### src/rtl/serial_nibble_adder_pkg.sv
// Shared definitions for the serial nibble adder.
//   - state_t  : controller states (IDLE, RUN, DONE)
//   - NIBBLE_W : width of the ripple adder slice, in bits
package serial_nibble_adder_pkg;

  localparam int NIBBLE_W = 4;

  typedef enum logic [1:0] {
    ST_IDLE = 2'd0,
    ST_RUN  = 2'd1,
    ST_DONE = 2'd2
  } state_t;

endpackage

### src/rtl/serial_nibble_adder_slice.sv
// Purely combinational 4-bit dataflow ripple-carry adder.
// Ports:
//   a, b      : nibble operands
//   carry_in  : carry into bit 0
//   sum       : nibble sum
//   carry_out : carry out of bit 3
module serial_nibble_adder_slice
  import serial_nibble_adder_pkg::*;
(
  input  logic [NIBBLE_W-1:0] a,
  input  logic [NIBBLE_W-1:0] b,
  input  logic                carry_in,
  output logic [NIBBLE_W-1:0] sum,
  output logic                carry_out
);

  logic [NIBBLE_W:0] c;

  assign c[0] = carry_in;

  // One full adder per bit; carry ripples from bit 0 upward.
  for (genvar i = 0; i < NIBBLE_W; i++) begin : g_fa
    assign sum[i]   = a[i] ^ b[i] ^ c[i];
    assign c[i + 1] = (a[i] & b[i]) | (c[i] & (a[i] ^ b[i]));
  end

  assign carry_out = c[NIBBLE_W];

endmodule

### src/rtl/serial_nibble_adder.sv
// Multi-cycle WIDTH-bit adder that pushes one nibble per clock through a
// single 4-bit ripple slice, keeping the inter-nibble carry in a register.
// WIDTH must be a multiple of 4 and at least 4.
// Ports:
//   clk, rst_n    : clock and asynchronous active-low reset
//   start         : operation request, sampled only while idle
//   a, b          : operands, captured when start is accepted
//   carry_in      : carry into nibble 0, captured with the operands
//   busy          : high while nibbles are being processed
//   done          : one-cycle completion pulse
//   sum           : result, held until the next completion
//   carry_out     : carry out of the top nibble, held with sum
module serial_nibble_adder
  import serial_nibble_adder_pkg::*;
#(
  parameter int WIDTH = 16
) (
  input  logic             clk,
  input  logic             rst_n,
  input  logic             start,
  input  logic [WIDTH-1:0] a,
  input  logic [WIDTH-1:0] b,
  input  logic             carry_in,
  output logic             busy,
  output logic             done,
  output logic [WIDTH-1:0] sum,
  output logic             carry_out
);

  localparam int NIB   = WIDTH / NIBBLE_W;
  localparam int CNT_W = (NIB > 1) ? $clog2(NIB) : 1;

  state_t             state_q, state_d;
  logic [WIDTH-1:0]   a_sh_q, a_sh_d;
  logic [WIDTH-1:0]   b_sh_q, b_sh_d;
  logic [WIDTH-1:0]   partial_q, partial_d;
  logic [WIDTH-1:0]   sum_q, sum_d;
  logic               c_q, c_d;
  logic               carry_out_q, carry_out_d;
  logic               busy_q, busy_d;
  logic               done_q, done_d;
  logic [CNT_W-1:0]   cnt_q, cnt_d;

  logic [NIBBLE_W-1:0] s_nib;
  logic                c_nxt;

  // The slice always sees the lowest nibble of the shifted operands.
  serial_nibble_adder_slice u_slice (
    .a         (a_sh_q[NIBBLE_W-1:0]),
    .b         (b_sh_q[NIBBLE_W-1:0]),
    .carry_in  (c_q),
    .sum       (s_nib),
    .carry_out (c_nxt)
  );

  always_comb begin
    state_d     = state_q;
    a_sh_d      = a_sh_q;
    b_sh_d      = b_sh_q;
    partial_d   = partial_q;
    sum_d       = sum_q;
    c_d         = c_q;
    carry_out_d = carry_out_q;
    cnt_d       = cnt_q;
    busy_d      = 1'b0;
    done_d      = 1'b0;

    case (state_q)
      ST_IDLE: begin
        if (start) begin
          a_sh_d  = a;
          b_sh_d  = b;
          c_d     = carry_in;
          cnt_d   = '0;
          busy_d  = 1'b1;
          state_d = ST_RUN;
        end
      end

      ST_RUN: begin
        a_sh_d = a_sh_q >> NIBBLE_W;
        b_sh_d = b_sh_q >> NIBBLE_W;
        // New nibble enters at the top so that after NIB steps the
        // register holds the full sum in natural bit order. Written as
        // shifts so the WIDTH=4 case needs no empty part-select.
        partial_d = (partial_q >> NIBBLE_W) | (WIDTH'(s_nib) << (WIDTH - NIBBLE_W));
        c_d       = c_nxt;
        if (cnt_q == CNT_W'(NIB - 1)) begin
          sum_d       = partial_d;
          carry_out_d = c_nxt;
          // Cleared rather than incremented so the count never wraps.
          cnt_d       = '0;
          done_d      = 1'b1;
          state_d     = ST_DONE;
        end else begin
          cnt_d  = cnt_q + CNT_W'(1);
          busy_d = 1'b1;
        end
      end

      ST_DONE: begin
        state_d = ST_IDLE;
      end

      default: begin
        state_d = ST_IDLE;
      end
    endcase
  end

  always_ff @(posedge clk or negedge rst_n) begin
    if (!rst_n) begin
      state_q     <= ST_IDLE;
      a_sh_q      <= '0;
      b_sh_q      <= '0;
      partial_q   <= '0;
      sum_q       <= '0;
      c_q         <= 1'b0;
      carry_out_q <= 1'b0;
      cnt_q       <= '0;
      busy_q      <= 1'b0;
      done_q      <= 1'b0;
    end else begin
      state_q     <= state_d;
      a_sh_q      <= a_sh_d;
      b_sh_q      <= b_sh_d;
      partial_q   <= partial_d;
      sum_q       <= sum_d;
      c_q         <= c_d;
      carry_out_q <= carry_out_d;
      cnt_q       <= cnt_d;
      busy_q      <= busy_d;
      done_q      <= done_d;
    end
  end

  assign busy      = busy_q;
  assign done      = done_q;
  assign sum       = sum_q;
  assign carry_out = carry_out_q;

endmodule
### config.mk
export PLATFORM = asap7
export DESIGN_NAME = serial_nibble_adder
export DESIGN_NICKNAME = d
export VERILOG_FILES = /design/src/rtl/serial_nibble_adder_pkg.sv /design/src/rtl/serial_nibble_adder_slice.sv /design/src/rtl/serial_nibble_adder.sv
export SDC_FILE = /design/constraint.sdc
export NUM_CORES = 1
export LEC_CHECK = 0
export ABC_AREA = 1
export ABC_CLOCK_PERIOD_IN_PS = 390
export BUFFER_PORTS_ARGS = -buffer_cell BUFx2_ASAP7_75t_R
export CORE_MARGIN = 1
export CORE_UTILIZATION = 63
export CORNER = BC
export DETAILED_ROUTE_END_ITERATION = 10
export PLACE_DENSITY_LB_ADDON = 0.25
export SYNTH_ARGS = -nofsm -noshare
export SYNTH_HDL_FRONTEND = slang
export SYNTH_SLANG_ARGS = --single-unit
### constraint.sdc
# times in ps, capacitances in fF
create_clock -name clk -period 390 [get_ports clk]
set_input_delay 78 -clock clk [delete_from_list [all_inputs] [get_ports clk]]
set_output_delay 78 -clock clk [all_outputs]
set_load 1 [all_outputs]
### asap7_excerpts/config.mk
# Excerpt of asap7/config.mk
# The design's config.mk overrides what is set with ?=.
export DONT_USE_CELLS          = *x1p*_ASAP7* *xp*_ASAP7*
export DONT_USE_CELLS          += SDF* ICG*
export PLACE_DENSITY ?= 0.60
export MIN_ROUTING_LAYER       ?= M2
export MIN_CLK_ROUTING_LAYER   ?= M4
export MAX_ROUTING_LAYER       ?= M7
### asap7_excerpts/tech.lef
# Excerpt of asap7/lef/asap7_tech_1x_201209.lef
LAYER M1
  TYPE ROUTING ;
  DIRECTION VERTICAL ;
  PITCH 0.036 ;
  WIDTH 0.018 ;
END M1
LAYER M2
  TYPE ROUTING ;
  DIRECTION HORIZONTAL ;
  WIDTH 0.018 ;
  PITCH 0.045 0.036 ;
END M2
LAYER M3
  TYPE ROUTING ;
  DIRECTION VERTICAL ;
  PITCH 0.036 ;
  WIDTH 0.018 ;
END M3
LAYER M4
  TYPE ROUTING ;
  DIRECTION HORIZONTAL ;
  PITCH 0.048 ;
  WIDTH 0.024 ;
END M4
LAYER M5
  TYPE ROUTING ;
  DIRECTION VERTICAL ;
  PITCH 0.048 ;
  WIDTH 0.024 ;
END M5
LAYER M6
  TYPE ROUTING ;
  DIRECTION HORIZONTAL ;
  PITCH 0.064 ;
  WIDTH 0.032 ;
END M6
LAYER M7
  TYPE ROUTING ;
  DIRECTION VERTICAL ;
  PITCH 0.064 ;
  WIDTH 0.032 ;
  TYPE ROUTING ;
  DIRECTION VERTICAL ;
END M7
# Excerpt of asap7/lef/asap7sc7p5t_28_R_1x_220121a.lef
SITE asap7sc7p5t
  CLASS CORE ;
  SIZE 0.054 BY 0.270 ;
END asap7sc7p5t
### asap7_excerpts/setRC.tcl
# Excerpt of asap7/setRC.tcl
# Resistance in kohm and capacitance in fF, per um of wire. Final timing uses extracted values instead.
set_layer_rc -layer M2 -resistance 4.62311E-02 -capacitance 1.84542E-01
set_layer_rc -layer M3 -resistance 3.63251E-02 -capacitance 1.53955E-01
set_layer_rc -layer M4 -resistance 2.03083E-02 -capacitance 1.89434E-01
set_layer_rc -layer M5 -resistance 1.93005E-02 -capacitance 1.71593E-01
set_layer_rc -layer M6 -resistance 1.18619E-02 -capacitance 1.76146E-01
set_layer_rc -layer M7 -resistance 1.25311E-02 -capacitance 1.47030E-01
set_wire_rc -signal -resistance 3.23151E-02 -capacitance 1.73323E-01
set_wire_rc -clock -resistance 5.13971E-02 -capacitance 1.44549E-01
### asap7_excerpts/cells.lib
/* An excerpt, not the whole library; the values are those that the flow read. It holds, for a
   selection of cell families, the type with the most instances after synthesis of the first run. It
   also covers part of the worst setup path after synthesis of the first run. Delay tables are given
   for some arcs of that path, cut to the rows and columns near its slews and loads. Of an arc's
   conditions, only those that set its delay on the path are kept. Units and nominal conditions, the
   same in each file, are given once. Other cells, attributes and tables are omitted. */
/* asap7/lib/NLDM/asap7sc7p5t_INVBUF_RVT_FF_nldm_220122.lib.gz */
library (asap7sc7p5t_INVBUF_RVT_FF_nldm_211120) {
  delay_model : table_lookup;
  capacitive_load_unit (1,ff);
  leakage_power_unit : "1pW";
  time_unit : "1ps";
  voltage_unit : "1V";
  input_threshold_pct_fall : 50;
  input_threshold_pct_rise : 50;
  nom_temperature : 0;
  nom_voltage : 0.77;
  output_threshold_pct_fall : 50;
  output_threshold_pct_rise : 50;
  slew_lower_threshold_pct_fall : 10;
  slew_lower_threshold_pct_rise : 10;
  slew_upper_threshold_pct_fall : 90;
  slew_upper_threshold_pct_rise : 90;
  operating_conditions (PVT_0P77V_0C) {
    process : 1;
    temperature : 0;
    voltage : 0.77;
  }
  lu_table_template (delay_template_7x7_x1) {
    variable_1 : input_net_transition;
    variable_2 : total_output_net_capacitance;
  }
  cell (INVx1_ASAP7_75t_R) {
    area : 0.04374;
    leakage_power () {
      value : 32.6162;
    }
    pin (Y) {
      direction : output;
      function : "!A";
      timing () {
        related_pin : "A";
        timing_sense : negative_unate;
        timing_type : combinational;
        cell_rise (delay_template_7x7_x1) {
          index_1 ("20, 40, 80");
          index_2 ("1.44, 2.88");
          values ( \
            "11.5546, 16.0743", \
            "15.3862, 21.4407", \
            "20.7902, 28.861" \
          );
        }
        cell_fall (delay_template_7x7_x1) {
          index_1 ("10, 20, 40, 80");
          index_2 ("0.72, 1.44, 2.88, 5.76");
          values ( \
            "5.91043, 7.93671, 11.3697, 17.9746", \
            "7.4414, 10.1602, 14.3589, 21.2492", \
            "9.35102, 13.0167, 18.6943, 27.2499", \
            "11.6061, 16.525, 24.021, 35.6269" \
          );
        }
      }
    }
    pin (A) {
      direction : input;
      capacitance : 0.683716;
    }
  }
}
/* asap7/lib/NLDM/asap7sc7p5t_OA_RVT_FF_nldm_211120.lib.gz */
library (asap7sc7p5t_OA_RVT_FF_nldm_211120) {
  lu_table_template (delay_template_7x7_x1) {
    variable_1 : input_net_transition;
    variable_2 : total_output_net_capacitance;
  }
  cell (OAI21x1_ASAP7_75t_R) {
    area : 0.11664;
    leakage_power () {
      value : 91.5746;
    }
    pin (Y) {
      direction : output;
      function : "(!A1 * !A2) + (!B)";
      timing () {
        related_pin : "B";
        timing_sense : negative_unate;
        timing_type : combinational;
        when : "(!A1 * A2)";
        cell_rise (delay_template_7x7_x1) {
          index_1 ("10, 20");
          index_2 ("0.72, 1.44, 2.88");
          values ( \
            "5.77036, 7.0775, 9.24196", \
            "7.50921, 9.28714, 12.1151" \
          );
        }
      }
    }
    pin (A1) {
      direction : input;
      capacitance : 1.23921;
    }
    pin (A2) {
      direction : input;
      capacitance : 1.07892;
    }
    pin (B) {
      direction : input;
      capacitance : 1.37889;
    }
  }
}
/* asap7/lib/NLDM/asap7sc7p5t_SIMPLE_RVT_FF_nldm_211120.lib.gz */
library (asap7sc7p5t_SIMPLE_RVT_FF_nldm_250407) {
  lu_table_template (delay_template_7x7) {
    variable_1 : input_net_transition;
    variable_2 : total_output_net_capacitance;
  }
  cell (FAx1_ASAP7_75t_R) {
    area : 0.20412;
    pin (CON) {
      direction : output;
      function : "(!A * !B) + (!A * !CI) + (!B * !CI)";
      timing () {
        related_pin : "B";
        timing_sense : negative_unate;
        timing_type : combinational;
        when : "(!A * CI)";
        cell_rise (delay_template_7x7) {
          index_1 ("10, 20");
          index_2 ("0.72, 1.44, 2.88");
          values ( \
            "16.3148, 20.2073, 27.7432", \
            "19.2649, 23.1567, 30.7468" \
          );
        }
      }
      timing () {
        related_pin : "CI";
        timing_sense : negative_unate;
        timing_type : combinational;
        when : "(!A * B)";
        cell_rise (delay_template_7x7) {
          index_1 ("10, 20, 40");
          index_2 ("0.72, 1.44, 2.88");
          values ( \
            "14.9002, 18.8075, 26.4331", \
            "17.9819, 21.8717, 29.5052", \
            "23.0376, 27.7676, 35.8551" \
          );
        }
      }
    }
    pin (SN) {
      direction : output;
      function : "(A * B * !CI) + (A * !B * CI) + (!A * B * CI) + (!A * !B * !CI)";
    }
    pin (A) {
      direction : input;
      capacitance : 2.04328;
    }
    pin (B) {
      direction : input;
      capacitance : 2.24198;
    }
    pin (CI) {
      direction : input;
      capacitance : 1.65129;
    }
  }
  cell (NAND3x1_ASAP7_75t_R) {
    area : 0.16038;
    pin (Y) {
      direction : output;
      function : "(!A) + (!B) + (!C)";
      timing () {
        related_pin : "B";
        timing_sense : negative_unate;
        timing_type : combinational;
        cell_fall (delay_template_7x7) {
          index_1 ("5, 10, 20");
          index_2 ("0.72, 1.44");
          values ( \
            "6.46489, 7.92245", \
            "7.39257, 9.00735", \
            "8.5827, 10.4548" \
          );
        }
      }
    }
    pin (A) {
      direction : input;
      capacitance : 1.42068;
    }
    pin (B) {
      direction : input;
      capacitance : 1.38196;
    }
    pin (C) {
      direction : input;
      capacitance : 1.33341;
    }
  }
}
/* asap7/lib/NLDM/asap7sc7p5t_SEQ_RVT_FF_nldm_220123.lib */
library (asap7sc7p5t_SEQ_RVT_FF_nldm_220123) {
  lu_table_template (delay_template_7x7) {
    variable_1 : input_net_transition;
    variable_2 : total_output_net_capacitance;
  }
  cell (DFFASRHQNx1_ASAP7_75t_R) {
    area : 0.37908;
    leakage_power () {
      value : 190.671;
    }
    pin (QN) {
      direction : output;
      function : "IQN";
      timing () {
        related_pin : "CLK";
        timing_sense : non_unate;
        timing_type : rising_edge;
        cell_rise (delay_template_7x7) {
          index_1 ("5, 10");
          index_2 ("0.72, 1.44");
          values ( \
            "36.9439, 40.4758", \
            "38.459, 42.001" \
          );
        }
      }
    }
    pin (CLK) {
      direction : input;
      capacitance : 0.503152;
    }
    pin (D) {
      direction : input;
      capacitance : 0.623429;
    }
    pin (RESETN) {
      direction : input;
      capacitance : 0.802909;
    }
    pin (SETN) {
      direction : input;
      capacitance : 1.16446;
    }
    ff (IQN,IQNN) {
      clear : "!SETN";
      clocked_on : "CLK";
      next_state : "!D";
      preset : "!RESETN";
    }
  }
}
# --- Word level (Yosys, flattened, before mapping) ---
# Cells that the tools add are included.
totals:
  register_bits: 72
  out_inout_bits: 19
  wordCells: 58
op_classes:
  add_sub_neg: 1
  n_eq_ne: 4
  mux: 17
  bitwise_logic: 21
  reduce_logical: 5
op_table:
  columns: ["cell", "n"]
  rows:
  - ["one-hot mux 16 bit (2 select lines)", 2]
  - ["two-way mux 16 bit", 2]
  - ["OR 12 x 16 -> 16 bit", 1]
  - ["bitwise AND 1 bit", 8]
  - ["two-way mux 2 bit", 4]
  - ["one-hot mux 2 bit (2 select lines)", 2]
  - ["bitwise XOR 1 bit", 8]
  - ["AND reduction 2 bit", 3]
  - ["two-way mux 1 bit", 5]
  - ["!= test 2 bit, second input constant", 2]
  - ["OR 1 bit", 4]
  - ["one-hot mux 1 bit (2 select lines)", 2]
  - ["adder 2 x 1 -> 2 bit, second input constant", 1]
  - ["equality test 2 x 1 -> 1 bit, second input constant", 1]
  - ["equality test 2 bit, second input constant", 1]
  - ["zero test 2 bit", 1]
  - ["nonzero test 2 bit", 1]

# --- Logic depth before layout (Yosys ltp) ---
# Gate-level depths: netlist of the first run.
logic_depth:
  depth_word: 10
  depth_mapped: 11
  mapped_depth_nobuf: 11

# --- Cells and area by module ---
# A second synthesis of the first run with hierarchy kept.
unflattened:
  hier_cells: 400
  hier_area_um2: 56.060
by_module_without_submodules:
  columns: ["module", "n_inst", "cells_each", "area_per_inst_um2"]
  rows:
  - ["serial_nibble_adder", 1, 388, 54.660]
  - ["serial_nibble_adder_slice", 1, 12, 1.400]

# --- Least setup slack after synthesis of the first run ---
# No wires, ideal clock.
synth_path:
  kind: "register to register"
  startpoint: "reg b_sh_q[0]"
  endpoint: "reg sum_q[15], in the netlist sum[15]"
  t_arrival_ps: 200.6
  slack_ps: 174.1
  path_stages_with_launch: 12
  path_buffers: 0
  period_less_slack_ps: 215.9
  cell_sequence: "DFFASRHQNx1 > INVx1 > FAx1 > INVx1 > FAx1 > INVx1 > FAx1 > INVx1 > FAx1 > INVx1 > NAND3x1 > OAI21x1"
synth_via:
  elab_chain_cells: 9
synth_lines:
  columns: ["element", "line", "rtl"]
  rows:
  - ["start, declared", "serial_nibble_adder.sv:35", "logic [WIDTH-1:0] b_sh_q, b_sh_d;"]
  - ["start signal, assigned", "serial_nibble_adder.sv:126", "b_sh_q <= b_sh_d;"]
  - ["bitwise XOR 1 bit", "serial_nibble_adder_slice.sv:24", "assign c[i + 1] = (a[i] & b[i]) | (c[i] & (a[i] ^ b[i]));"]
  - ["bitwise AND 1 bit", "serial_nibble_adder_slice.sv:24", null]
  - ["OR 1 bit (*)", "serial_nibble_adder_slice.sv:24", null]
  - ["bitwise AND 1 bit (*)", "serial_nibble_adder_slice.sv:24", null]
  - ["OR 1 bit (*)", "serial_nibble_adder_slice.sv:24", null]
  - ["bitwise AND 1 bit (*)", "serial_nibble_adder_slice.sv:24", null]
  - ["OR 1 bit (*)", "serial_nibble_adder_slice.sv:24", null]
  - ["bitwise XOR 1 bit (*)", "serial_nibble_adder_slice.sv:23", "assign sum[i] = a[i] ^ b[i] ^ c[i];"]
  - ["OR 12 x 16 -> 16 bit (*)", "serial_nibble_adder.sv:86", "partial_d = (partial_q >> NIBBLE_W) | (WIDTH'(s_nib) << (WIDTH - NIBBLE_W));"]
  - ["end signal, assigned", "serial_nibble_adder.sv:128", "sum_q <= sum_d;"]
  - ["end, declared", "serial_nibble_adder.sv:37", "logic [WIDTH-1:0] sum_q, sum_d;"]
# Mark *: on every way between the ends. The rest lies on a longest branch, timed or not.
# A chain may end at the register's enable or synchronous reset.

# --- Final worst setup path of the first run ---
layout_path:
  startpoint: "reg state_q[0]"
  endpoint: "reg partial_q[13]"
layout_via:
  elab_chain_cells: 1
layout_lines:
  columns: ["element", "line", "rtl"]
  rows:
  - ["start, declared", "serial_nibble_adder.sv:33", "state_t state_q, state_d;"]
  - ["start signal, assigned", "serial_nibble_adder.sv:124", "state_q <= state_d;"]
  - ["equality test 2 x 1 -> 1 bit", "serial_nibble_adder.sv:68", "case (state_q)"]
  - ["end signal, assigned", "serial_nibble_adder.sv:127", "partial_q <= partial_d;"]
  - ["end, declared", "serial_nibble_adder.sv:36", "logic [WIDTH-1:0] partial_q, partial_d;"]
# Every way passes these cells.

# --- The excerpt's cells in the synthesized netlist of the first run ---
synth_cells_by_type:
  columns: ["lib_cell", "n", "area_um2"]
  rows:
  - ["INVx1", 84, 3.674]
  - ["DFFASRHQNx1", 68, 25.777]
  - ["OAI21x1", 46, 5.365]
  - ["NAND3x1", 17, 2.726]
  - ["FAx1", 4, 0.816]
  - ["types not in the excerpt (17)", 169, 17.992]
  - ["total", 388, 56.352]

# --- Worst setup path after synthesis of the first run, arc by arc ---
# No wires, ideal clock.
synth_path_start:
  kind: "register to register"
  launch_clk_at_ps: 0.0
synth_arcs:
  columns: ["lib_cell", "arc", "edge_in_out", "in_slew_ps", "output_load_fF", "arc_delay_ps", "out_arrival_ps"]
  rows:
  - ["DFFASRHQNx1", "CLK->QN", "rise->rise", 0.0, 0.68, 35.3, 35.3]
  - ["INVx1", "A->Y", "rise->fall", 13.2, 3.29, 13.3, 48.5]
  - ["FAx1", "B->CON", "fall->rise", 18.6, 0.68, 18.7, 67.2]
  - ["INVx1", "A->Y", "rise->fall", 26.0, 1.65, 11.7, 78.9]
  - ["FAx1", "CI->CON", "fall->rise", 14.2, 0.68, 16.0, 94.9]
  - ["INVx1", "A->Y", "rise->fall", 25.6, 1.65, 11.6, 106.5]
  - ["FAx1", "CI->CON", "fall->rise", 14.2, 0.68, 16.0, 122.5]
  - ["INVx1", "A->Y", "rise->fall", 25.6, 1.65, 11.6, 134.2]
  - ["FAx1", "CI->CON", "fall->rise", 14.2, 1.99, 23.0, 157.1]
  - ["FAx1", "CON->SN", "rise->fall", 38.6, 0.68, 13.4, 170.6]
  - ["INVx1", "A->Y", "fall->rise", 21.0, 2.00, 13.5, 184.1]
  - ["NAND3x1", "B->Y", "rise->fall", 17.1, 1.38, 9.9, 194.0]
  - ["OAI21x1", "B->Y", "fall->rise", 16.0, 0.62, 6.6, 200.6]
synth_capture:
  t_arrival_ps: 200.6
  required_ps: 374.7
  slack_ps: 174.1

==> impl_metrics.tcl, run 1 <==
set metrics [dict create \
    outcome "finished clean" \
    ant_nets 0 \
    post-dp-hpwl_um 651 \
    cts-htree-levels 3 \
    reg2reg_from "state_q[0]$_DFFE_PN0P_" \
    syn_inst 388 \
    rows 34 \
    min_from "b[13]" \
    fin_skew_ps 3.56 \
    ys_types 22 \
    hold_path_class "input port to register" \
    p_leak_uw 0.0270 \
    cts_resized 0 \
    drt-total-wl_um 917 \
    cts_hold_buf 0 \
    powerDensity_nw_per_um2 21900 \
    cts.sink_count 68 \
    worstPathRequired_ps 424 \
    synth_most_common_cell "INVx1" \
    drv_slew 0 \
    relSlewSlack_pct 30.9 \
    first_iter_violations 89 \
    numCtsBuffers 9 \
    tightest_slew_ps 221 \
    vias 3509 \
    io_buffers 54 \
    start_kind "register" \
    yosys-top-cells-area "DFFASRHQNx1 46%, OAI21x1 9.5%, NOR3x1 7.1%" \
    rsz0062_at_grt "false" \
    critPathKind "register to register" \
    fin_crit_sh_pct 71.6 \
    grt_pass1_wl_um 1600 \
    ys_seq_area_share_pct 45.7 \
    cts-root-buf "BUFx2" \
    synth_area_um2 56.4 \
    tns_ps 0 \
    rrSetupSlack_ps 111 \
    cts_setup_buffers 0 \
    cp-startpoint "state_q[0]$_DFFE_PN0P_" \
    grt_pass1_vias 3612 \
    ys_ff_latch 68 \
    die_y_um 11.5 \
    cts_max_path_buffers 2 \
    vdd_drop_max_uv 6620 \
    die-area_um2 131 \
    grt_max_degree 69 \
    hold_viol_final 0 \
    grtUsageTotal_pct 9.21 \
    insertion_delay_ps 47 \
    postSynthAreaPerCell_um2 0.145 \
    pin_count 55 \
    synth_largest_area_cell "DFFASRHQNx1" \
    drv_cap 0 \
    final_nets 543 \
    setup_ws_ps 111 \
    grt.overflow.total 0 \
    yosysTopAreaCellShare_pct 45.7 \
    cp_max_fo 26 \
    synth.top_cells.by_count "84 x INVx1, 68 x DFFASRHQNx1, 46 x OAI21x1, 39 x NAND2x1, 26 x AOI21x1" \
    preCtsSetupSlack_ps 119 \
    coreArea_um2 86.3 \
    drtPass1Iterations 2 \
    clock.fmax_mhz 3580 \
    drcViolationCount 0 \
    drive_gt1_share_pct 19.5 \
    clkTransAtPathRegs_ps 27 \
    hold_depth 3 \
    crit_arrival_ps 313 \
    worstHoldEndpoint "b_sh_q[13]$_DFFE_PN0P_" \
    async_flop_share_pct 100 \
    critPathMaxStageDelay_ps 101 \
    cp-end-kind "register" \
    cp_cell_sequence "NOR2x2 > BUFx3 > NOR2x1 > AO21x1" \
    die_x_um 11.5 \
    start_util_pct 65.3 \
    r2r-end "partial_q[13]$_DFFE_PN0P_" \
    vias_per_cell 6.09 \
    slowest_stage "DFFASRHQNx1" \
    area_delta_synth_final_pct 15.6 \
    n_antenna_cell 0 \
    cts_tree "built" \
    gp_congestion 0.541 \
    fin_crit_ps 279 \
    reg2regPathDepth 4 \
    synth_flop_cell "DFFASRHQNx1" \
    setup_violations 0 \
    synth_warnings 1 \
    wire_per_inst_um 1.59 \
]
## stage by stage
stage	utilization, %	area, µm²	power, µW	std cells	hold slack, ps
6_report	75.5	65.1	1430	576	37.6
5_1_grt	75.5	65.1	1480	576	33.9
3_3_place_gp	73.8	63.7	1250	560	38.1
4_1_cts	75.5	65.1	1430	576	36.3
2_1_floorplan	-	59.3	1170	455	37.0
3_5_place_dp	73.8	63.7	1260	560	38.3
## kinds of logic after synthesis
family          Yosys count  synth area share, %
other cells               1               0.0776
flops                    68                 45.7
simple gates            114                 23.4
compound gates           92                 18.8
buf+inv                 109                 10.5
fa+ha+maj                 4                 1.45
## worst max path at each step
stage / endpoint / slack (ps) / depth (start not counted)
after floorplan: sum[15]$_DFFE_PN0P_ / 174 / 11
after global placement: partial_q[9]$_DFFE_PN0P_ / 124 / 4
after detailed placement: partial_q[15]$_DFFE_PN0P_ / 119 / 4
after CTS: partial_q[15]$_DFFE_PN0P_ / 114 / 4
after global routing: partial_q[14]$_DFFE_PN0P_ / 104 / 4
final: partial_q[13]$_DFFE_PN0P_ / 111 / 4
## worst max-delay path: cells and delay by family (launching register included)
kind,cells,cell delay [ps]
and+or+nand+nor,2,90
AOI/OAI and AO/OA,1,13
buffers and inverters,1,50
DFF,1,101
## report_power, final
part / total (µW) / switching [µW] / internal [µW]
clock: 169 / 101 / 67.6
combinational: 736 / 463 / 273
sequential: 521 / 106 / 415
## layout by cell type, fill, tap and decap left out, types with 12 or more instances in the layout
cell / synthesis / final
NOR3x1: 25 / 25
NAND2x1: 39 / 39
NOR2x1: 12 / 12
OR2x2: 16 / 16
AO21x1: 12 / 12
NAND3x1: 17 / 17
BUFx2: 13 / 63
OAI21x1: 46 / 46
DFFASRHQNx1: 68 / 68
TIEHIx1: 1 / 68
INVx1: 84 / 84
AOI21x1: 26 / 26
## routing by layer
metal  routed length (µm)  global-route usage (%)  part of all wire (%)
M2                    300                    18.9                    33
M3                    497                    19.6                    54
M4                     81                    3.04                   8.8
M5                     38                    3.45                   4.1
M6                      0                       0                     0
M7                      0                       0                     0
## layout make-up
class,count,area (µm²)
timing repair buffer,59,4.37
tap,68,1.98
multi-input combinational,210,24.6
inverter,87,3.92
fill,441,21.1
clock buffer,11,1.06
tie,68,2.97
clock inverter,5,0.408
sequential,68,25.8
## registers in the layout, summed over array words and instances (netlist names)
register   cells
c_q            1
state_q        2
partial_q     12
a_sh_q        16
carry_out      1
b_sh_q        16
sum           16
busy           1
done           1
cnt_q          2
No activity file was read; power rests on OpenSTA's default activity.
==> run 2: changes to the inputs <==
Settings changed: ABC_AREA 1 to 0, ABC_CLOCK_PERIOD_IN_PS 390 to 240, CORE_UTILIZATION 63 to 52.
Clock period 390 ps to 240 ps, I/O delays scaled along.
==> run 2 against run 1 <==
Net effect:
- synthesized cell count decreased by 15%
- maximum frequency increased by 20%
- register-to-register slack got worse by 100 ps
- sequential power increased by 69%
- worst setup slack got worse by 100 ps
- clock skew increased by 0.25 ps
- routed wire length increased by 0.87%
- count of clock-buffer cells in the layout unchanged
- clock power increased by 76%
- power increased by 50%
- final cell count decreased by 9.5%
- first-iteration DRC count increased by 83%
- critical path type unchanged
- highest routed layer unchanged
==> impl_metrics.tcl, run 2 <==
set metrics [dict create \
    outcome "finished clean" \
    synth_flop_cell "DFFASRHQNx1" \
    synth_compound_area_share_pct 24.9 \
    design_area_um2 60.2 \
    vias_per_cell 6.82 \
    cts-htree-levels 3 \
    hold_viol_final 0 \
    use_m2_pct 19.9 \
    synth.top_cells.by_count "69 x INVx1, 68 x DFFASRHQNx1, 37 x AND3x1, 31 x AOI21x1, 29 x AO32x1" \
    critPathMaxStageDelay_ps 51 \
    slowest_stage "DFFASRHQNx1" \
    ant_nets 0 \
    p_leak_uw 0.0254 \
    gp_congestion 0.542 \
    grtUsagem4_pct 3.21 \
    fin_crit_sh_pct 96.9 \
    grt_max_degree 34 \
    rows 36 \
    synth_warnings 1 \
    cp_max_fo 3 \
    synth_xor_area_share_pct 0 \
    grtUsageTotal_pct 8.48 \
    vias 3554 \
    power_frac_seq_pct 41.2 \
    yosysTopAreaCellShare_pct 50.6 \
    cts.sink_count 68 \
    synth_largest_area_cell "DFFASRHQNx1" \
    drv_cap 0 \
    use_m3_pct 16.2 \
    cell_internal_pwr_uw 1240 \
    tightest_slew_ps 105 \
    powerDensity_nw_per_um2 35500 \
    cts_hold_buf 0 \
    async_flop_share_pct 100 \
    numCtsBuffers 9 \
    pin_count 55 \
    synth-simple-area-share_pct 11.4 \
    power_switching_uw 890 \
    setup_violations 0 \
    worstPathRequired_ps 273 \
    switching_share_pct 41.7 \
    synth_most_common_cell "INVx1" \
    cts_tree "built" \
    pwr-share-comb_pct 44.9 \
    hold_path_class "input port to asynchronous set/reset pin" \
    placed_cells 504 \
    crit_arrival_ps 265 \
    synth_area_um2 50.9 \
    crit_top_cell "FAx1" \
    insertion_delay_ps 47 \
    drv_slew 0 \
    ys_types 25 \
    reg2reg_from "b_sh_q[0]$_DFFE_PN0P_" \
    cp-end-kind "register" \
    clock.fmax_mhz 4300 \
    dpl-instance-area_um2 58.2 \
    clkTransAtPathRegs_ps 29 \
    fin_crit_ps 233 \
    postSynthAreaPerCell_um2 0.154 \
    ys_seq_area_share_pct 50.6 \
    yosys-top-cells-area "DFFASRHQNx1 51%, AOI211x1 7.9%, AOI21x1 7.1%" \
    cp-startpoint "b_sh_q[0]$_DFFE_PN0P_" \
    io_buffers 54 \
    post-dp-hpwl_um 644 \
    rsz0062_at_grt "true" \
    final_cells 521 \
    fin_total_pwr_uw 2130 \
    final_nets 484 \
    cts_max_path_buffers 2 \
    die-area_um2 142 \
    power.share.clock_pct 13.9 \
    drive_gt1_share_pct 20.0 \
    tns_ps 0 \
    area_delta_synth_final_pct 18.2 \
    fin_skew_ps 3.82 \
    drt-total-wl_um 925 \
    first_iter_violations 163 \
    ys_ff_latch 68 \
    drtPass1Iterations 4 \
    wire_per_inst_um 1.78 \
    critPathKind "register to register" \
    die_x_um 11.9 \
    synth_comb_area_leader "compound AO/OA/AOI/OAI gates" \
    grt_pass1_wl_um 1560 \
    coreArea_um2 95.5 \
    final_cell_mix "68 x DFFASRHQNx1, 68 x TIEHIx1, 67 x INVx1" \
    relSlewSlack_pct 67.2 \
    vdd_drop_max_uv 10900 \
    grt.overflow.total 0 \
    start_kind "register" \
    grt_pass1_vias 3391 \
    n_antenna_cell 0 \
    cts-root-buf "BUFx2" \
    syn_inst 331 \
    drcViolationCount 0 \
    die_y_um 11.9 \
    start_util_pct 53.3 \
    synthAdderAreaFrac_pct 1.60 \
    busiest_layer "M2" \
    cp_cell_sequence "INVx2 > FAx1 > INVx1 > FAx1 > INVx1 > FAx1 > INVx1 > FAx1 > AND3x1 > AOI21x1" \
]
[run 2: cell count changes after synthesis, moves of 16 or more]
cell      delta
NAND3x1     -17
AND3x1      +37
AND4x1      +17
OR2x2       -16
OAI21x1     -46
NAND2x1     -38
NOR3x1      -25
AOI211x1    +23
AO32x1      +29
[run 2: cell type report]
class,count,area (µm²)
tie cells,68,2.97
clock inverters,5,0.700
clock buffers,11,1.12
inverters,71,3.19
repair buffers,64,4.99
flip-flops and latches,68,25.8
well taps,72,2.10
fillers,495,35.4
multi-input cells,162,19.3
[run 2: stage by stage]
step | setup WS [ps] | util, % | hold slack [ps]
global route | -3.15 | 63.0 | 1.32
finish | 7.36 | 63.0 | 2.16
CTS | 5.88 | 62.9 | 3.53
global placement | 17.1 | 61.0 | 39.0
floorplan | 24.0 | - | 31.1
detailed placement | 11.2 | 61.0 | 39.5
[run 2: path summary, 6_finish.rpt]
path                                             end  depth (start not counted)  slack (ps)
max in group asynchronous        sum[14]$_DFFE_PN0P_                          2         175
min reg2reg                    carry_out$_DFFE_PN0P_                          1          40
min in group clk              a_sh_q[14]$_DFFE_PN0P_                          2          13
max reg2reg                partial_q[15]$_DFFE_PN0P_                         10           7
min                               sum[3]$_DFFE_PN0P_                          1           2
max                        partial_q[15]$_DFFE_PN0P_                         10           7
[run 2: worst max-delay path: cells and delay by family, from the launching register on]
| family | cells | cell delay [ps] |
|---|---|---|
| adders and majority gates | 4 | 91 |
| and+or+nand+nor | 1 | 20 |
| buffers and inverters | 4 | 47 |
| AOI/OAI and AO/OA | 1 | 9 |
| DFF | 1 | 51 |
[run 2: power groups by stage]
stage          Clock [µW]  Sequential [µW]  Combinational, µW
2_1_floorplan           0              864                865
3_3_place_gp            0              888                938
3_5_place_dp            0              893                949
4_1_cts               299              878                951
5_1_grt               311              893               1010
6_report              297              879                959
[run 2: timing repair]
action,CTS,global route
endpoints found under the setup margin,0,2
setup buffers,0,1
gates resized for setup,0,2
[run 2: kinds of logic after synthesis]
logic type,count (synthesis)
other,1
adders and majority gates,4
and+or+nand+nor,62
DFF,68
AOI/OAI and AO/OA,96
buffers and inverters,100
[run 2: layer usage]
metal,routed length [µm],part of all wire [%]
M2,321,35
M3,455,49
M4,111,12
M5,36,3.9
M6,0,0
M7,0,0
==> run 3: changes to the inputs <==
Settings changed: CORE_UTILIZATION 52 to 40, SETUP_SLACK_MARGIN set to 20.0.
==> run 3 against run 2 <==
Net effect:
- sequential share of layout area down 0.27 points
- clock power up 20%
- count of clock-buffer cells in the layout up 3
- combinational power about the same
- clock skew down 1.1 ps
- die area up 25%
- non-clock buffer count down 1
- critical path type unchanged
- largest power group unchanged
==> impl_metrics.tcl, run 3 (synthesis results as in run 2) <==
set metrics [dict create \
    wl_m2_um 364 \
    n_antenna_cell 0 \
    reg2reg_from "c_q$_DFFE_PN0P_" \
    hold_slack_ps 14.9 \
    cp_max_fo 3 \
    grt_pass1_wl_um 1610 \
    power_switching_uw 866 \
    tightest_slew_ps 104 \
    vias 3450 \
    cts.sink_count 68 \
    fin_crit_sh_pct 94.6 \
    gp_congestion 0.558 \
    wl_m3_um 476 \
    cp-end-kind "register" \
    grt_pass1_vias 3432 \
    wl_m4_um 78 \
    tns_ps 0 \
    grt.overflow.total 0 \
    die-area_um2 176 \
    insertion_delay_ps 47 \
    drcViolationCount 0 \
    coreArea_um2 124 \
    fin_util_pct 48.7 \
    outcome "finished clean" \
    pwr-share-comb_pct 43.7 \
    ant_nets 0 \
    start_kind "register" \
    first_iter_violations 92 \
    die_y_um 13.3 \
    io_buffers 54 \
    crit_arrival_ps 259 \
    final_cells 530 \
    final_nets 483 \
    drv_cap 0 \
    vdd_drop_max_uv 13000 \
    hold_viol_final 0 \
    pin_count 55 \
    cell_internal_pwr_uw 1330 \
    hold_path_class "input port to register" \
    vias_per_cell 6.51 \
    placed_cells 511 \
    relSlewSlack_pct 67.4 \
    cts-root-buf "BUFx4" \
    die_x_um 13.3 \
    cts_hold_buf 0 \
    clock.fmax_mhz 4400 \
    setup_violations 0 \
    drt-total-wl_um 954 \
    nFillCells 678 \
    min_from "a[13]" \
    post-dp-hpwl_um 617 \
    grtUsageTotal_pct 6.94 \
    switching_share_pct 39.5 \
    critPathKind "register to register" \
    p_leak_uw 0.0256 \
    area_delta_synth_final_pct 18.9 \
    numCtsBuffers 9 \
    cts-htree-levels 3 \
    drtPass1Iterations 4 \
    clkTransAtPathRegs_ps 16 \
    rows 41 \
    cp-startpoint "c_q$_DFFE_PN0P_" \
    power_frac_seq_pct 40.1 \
    worstPathRequired_ps 272 \
    grt_max_degree 69 \
    powerDensity_nw_per_um2 36200 \
    cts_tree "built" \
    fin_skew_ps 2.75 \
    rsz0062_at_grt "true" \
    final_cell_mix "68 x INVx1, 68 x DFFASRHQNx1, 68 x TIEHIx1" \
    wire_per_inst_um 1.80 \
    power.share.clock_pct 16.2 \
    drive_gt1_share_pct 19.6 \
    start_util_pct 41.0 \
    fin_crit_ps 227 \
    drv_slew 0 \
    cts_max_path_buffers 2 \
]
==> run 3: worst max-delay path: stages (launching register included) <==
cell and delay [ps]:
DFFASRHQNx1 46, INVx1 11, FAx1 17, INVx1 12, FAx1 17, INVx1 12, FAx1 17, INVx1 12
FAx1 39, AND3x1 20, AOI21x1 9
==> run 3: area by class of cell <==
type	count	area [µm²]	area share [%]
clock buffers	14	1.87	3.08
clock inverters	2	0.146	0.241
inverters	71	3.18	5.25
multi-input cells	162	19.3	31.9
flip-flops and latches	68	25.8	42.6
well taps	82	2.39	3.95
tie cells	68	2.97	4.91
repair buffers	63	4.90	8.09
==> run 3: repair_timing <==
action / 4_1_cts / 5_1_grt
cloned: 0 / 0
setup endpoints to repair: 2 / 3
setup buffers: 2 / 1
resized for setup: 0 / 1
pin swaps: 1 / 1
==> run 3: final timing paths <==
path | end | slack (ps) | cells past startpoint
worst max-delay path | partial_q[15]$_DFFE_PN0P_ | 13 | 10
worst min-delay path | a_sh_q[13]$_DFFE_PN0P_ | 15 | 2
worst max register to register | partial_q[15]$_DFFE_PN0P_ | 13 | 10
worst min register to register | sum[5]$_DFFE_PN0P_ | 39 | 1
max in group asynchronous | a_sh_q[15]$_DFFE_PN0P_ | 193 | 2
min in group asynchronous | sum[5]$_DFFE_PN0P_ | 16 | 2
==> run 3: per-layer routing <==
metal	track usage (%)	share of wire (%)
M7	0	0
M6	0	0
M5	2.83	3.7
M4	2.77	8.2
M3	13.6	50
M2	15.2	38
==> run 3: power by group through the flow <==
stage / combinational (µW) / sequential [µW] / clock, µW
after floorplan: 865 / 864 / 0
after global placement: 930 / 889 / 0
after detailed placement: 942 / 893 / 0
after CTS: 957 / 879 / 361
after global routing: 1020 / 893 / 374
final: 960 / 879 / 355
==> run 3: stage by stage <==
| stage | setup slack, ps | cell area (µm²) | power (µW) |
|---|---|---|---|
| after global placement | 17.6 | 58.3 | 1820 |
| after detailed placement | 13.0 | 58.3 | 1840 |
| final | 12.9 | 60.6 | 2190 |
| after CTS | 11.0 | 60.4 | 2200 |
| after floorplan | 24.0 | 53.9 | 1730 |
| after global routing | 0.471 | 60.6 | 2290 |
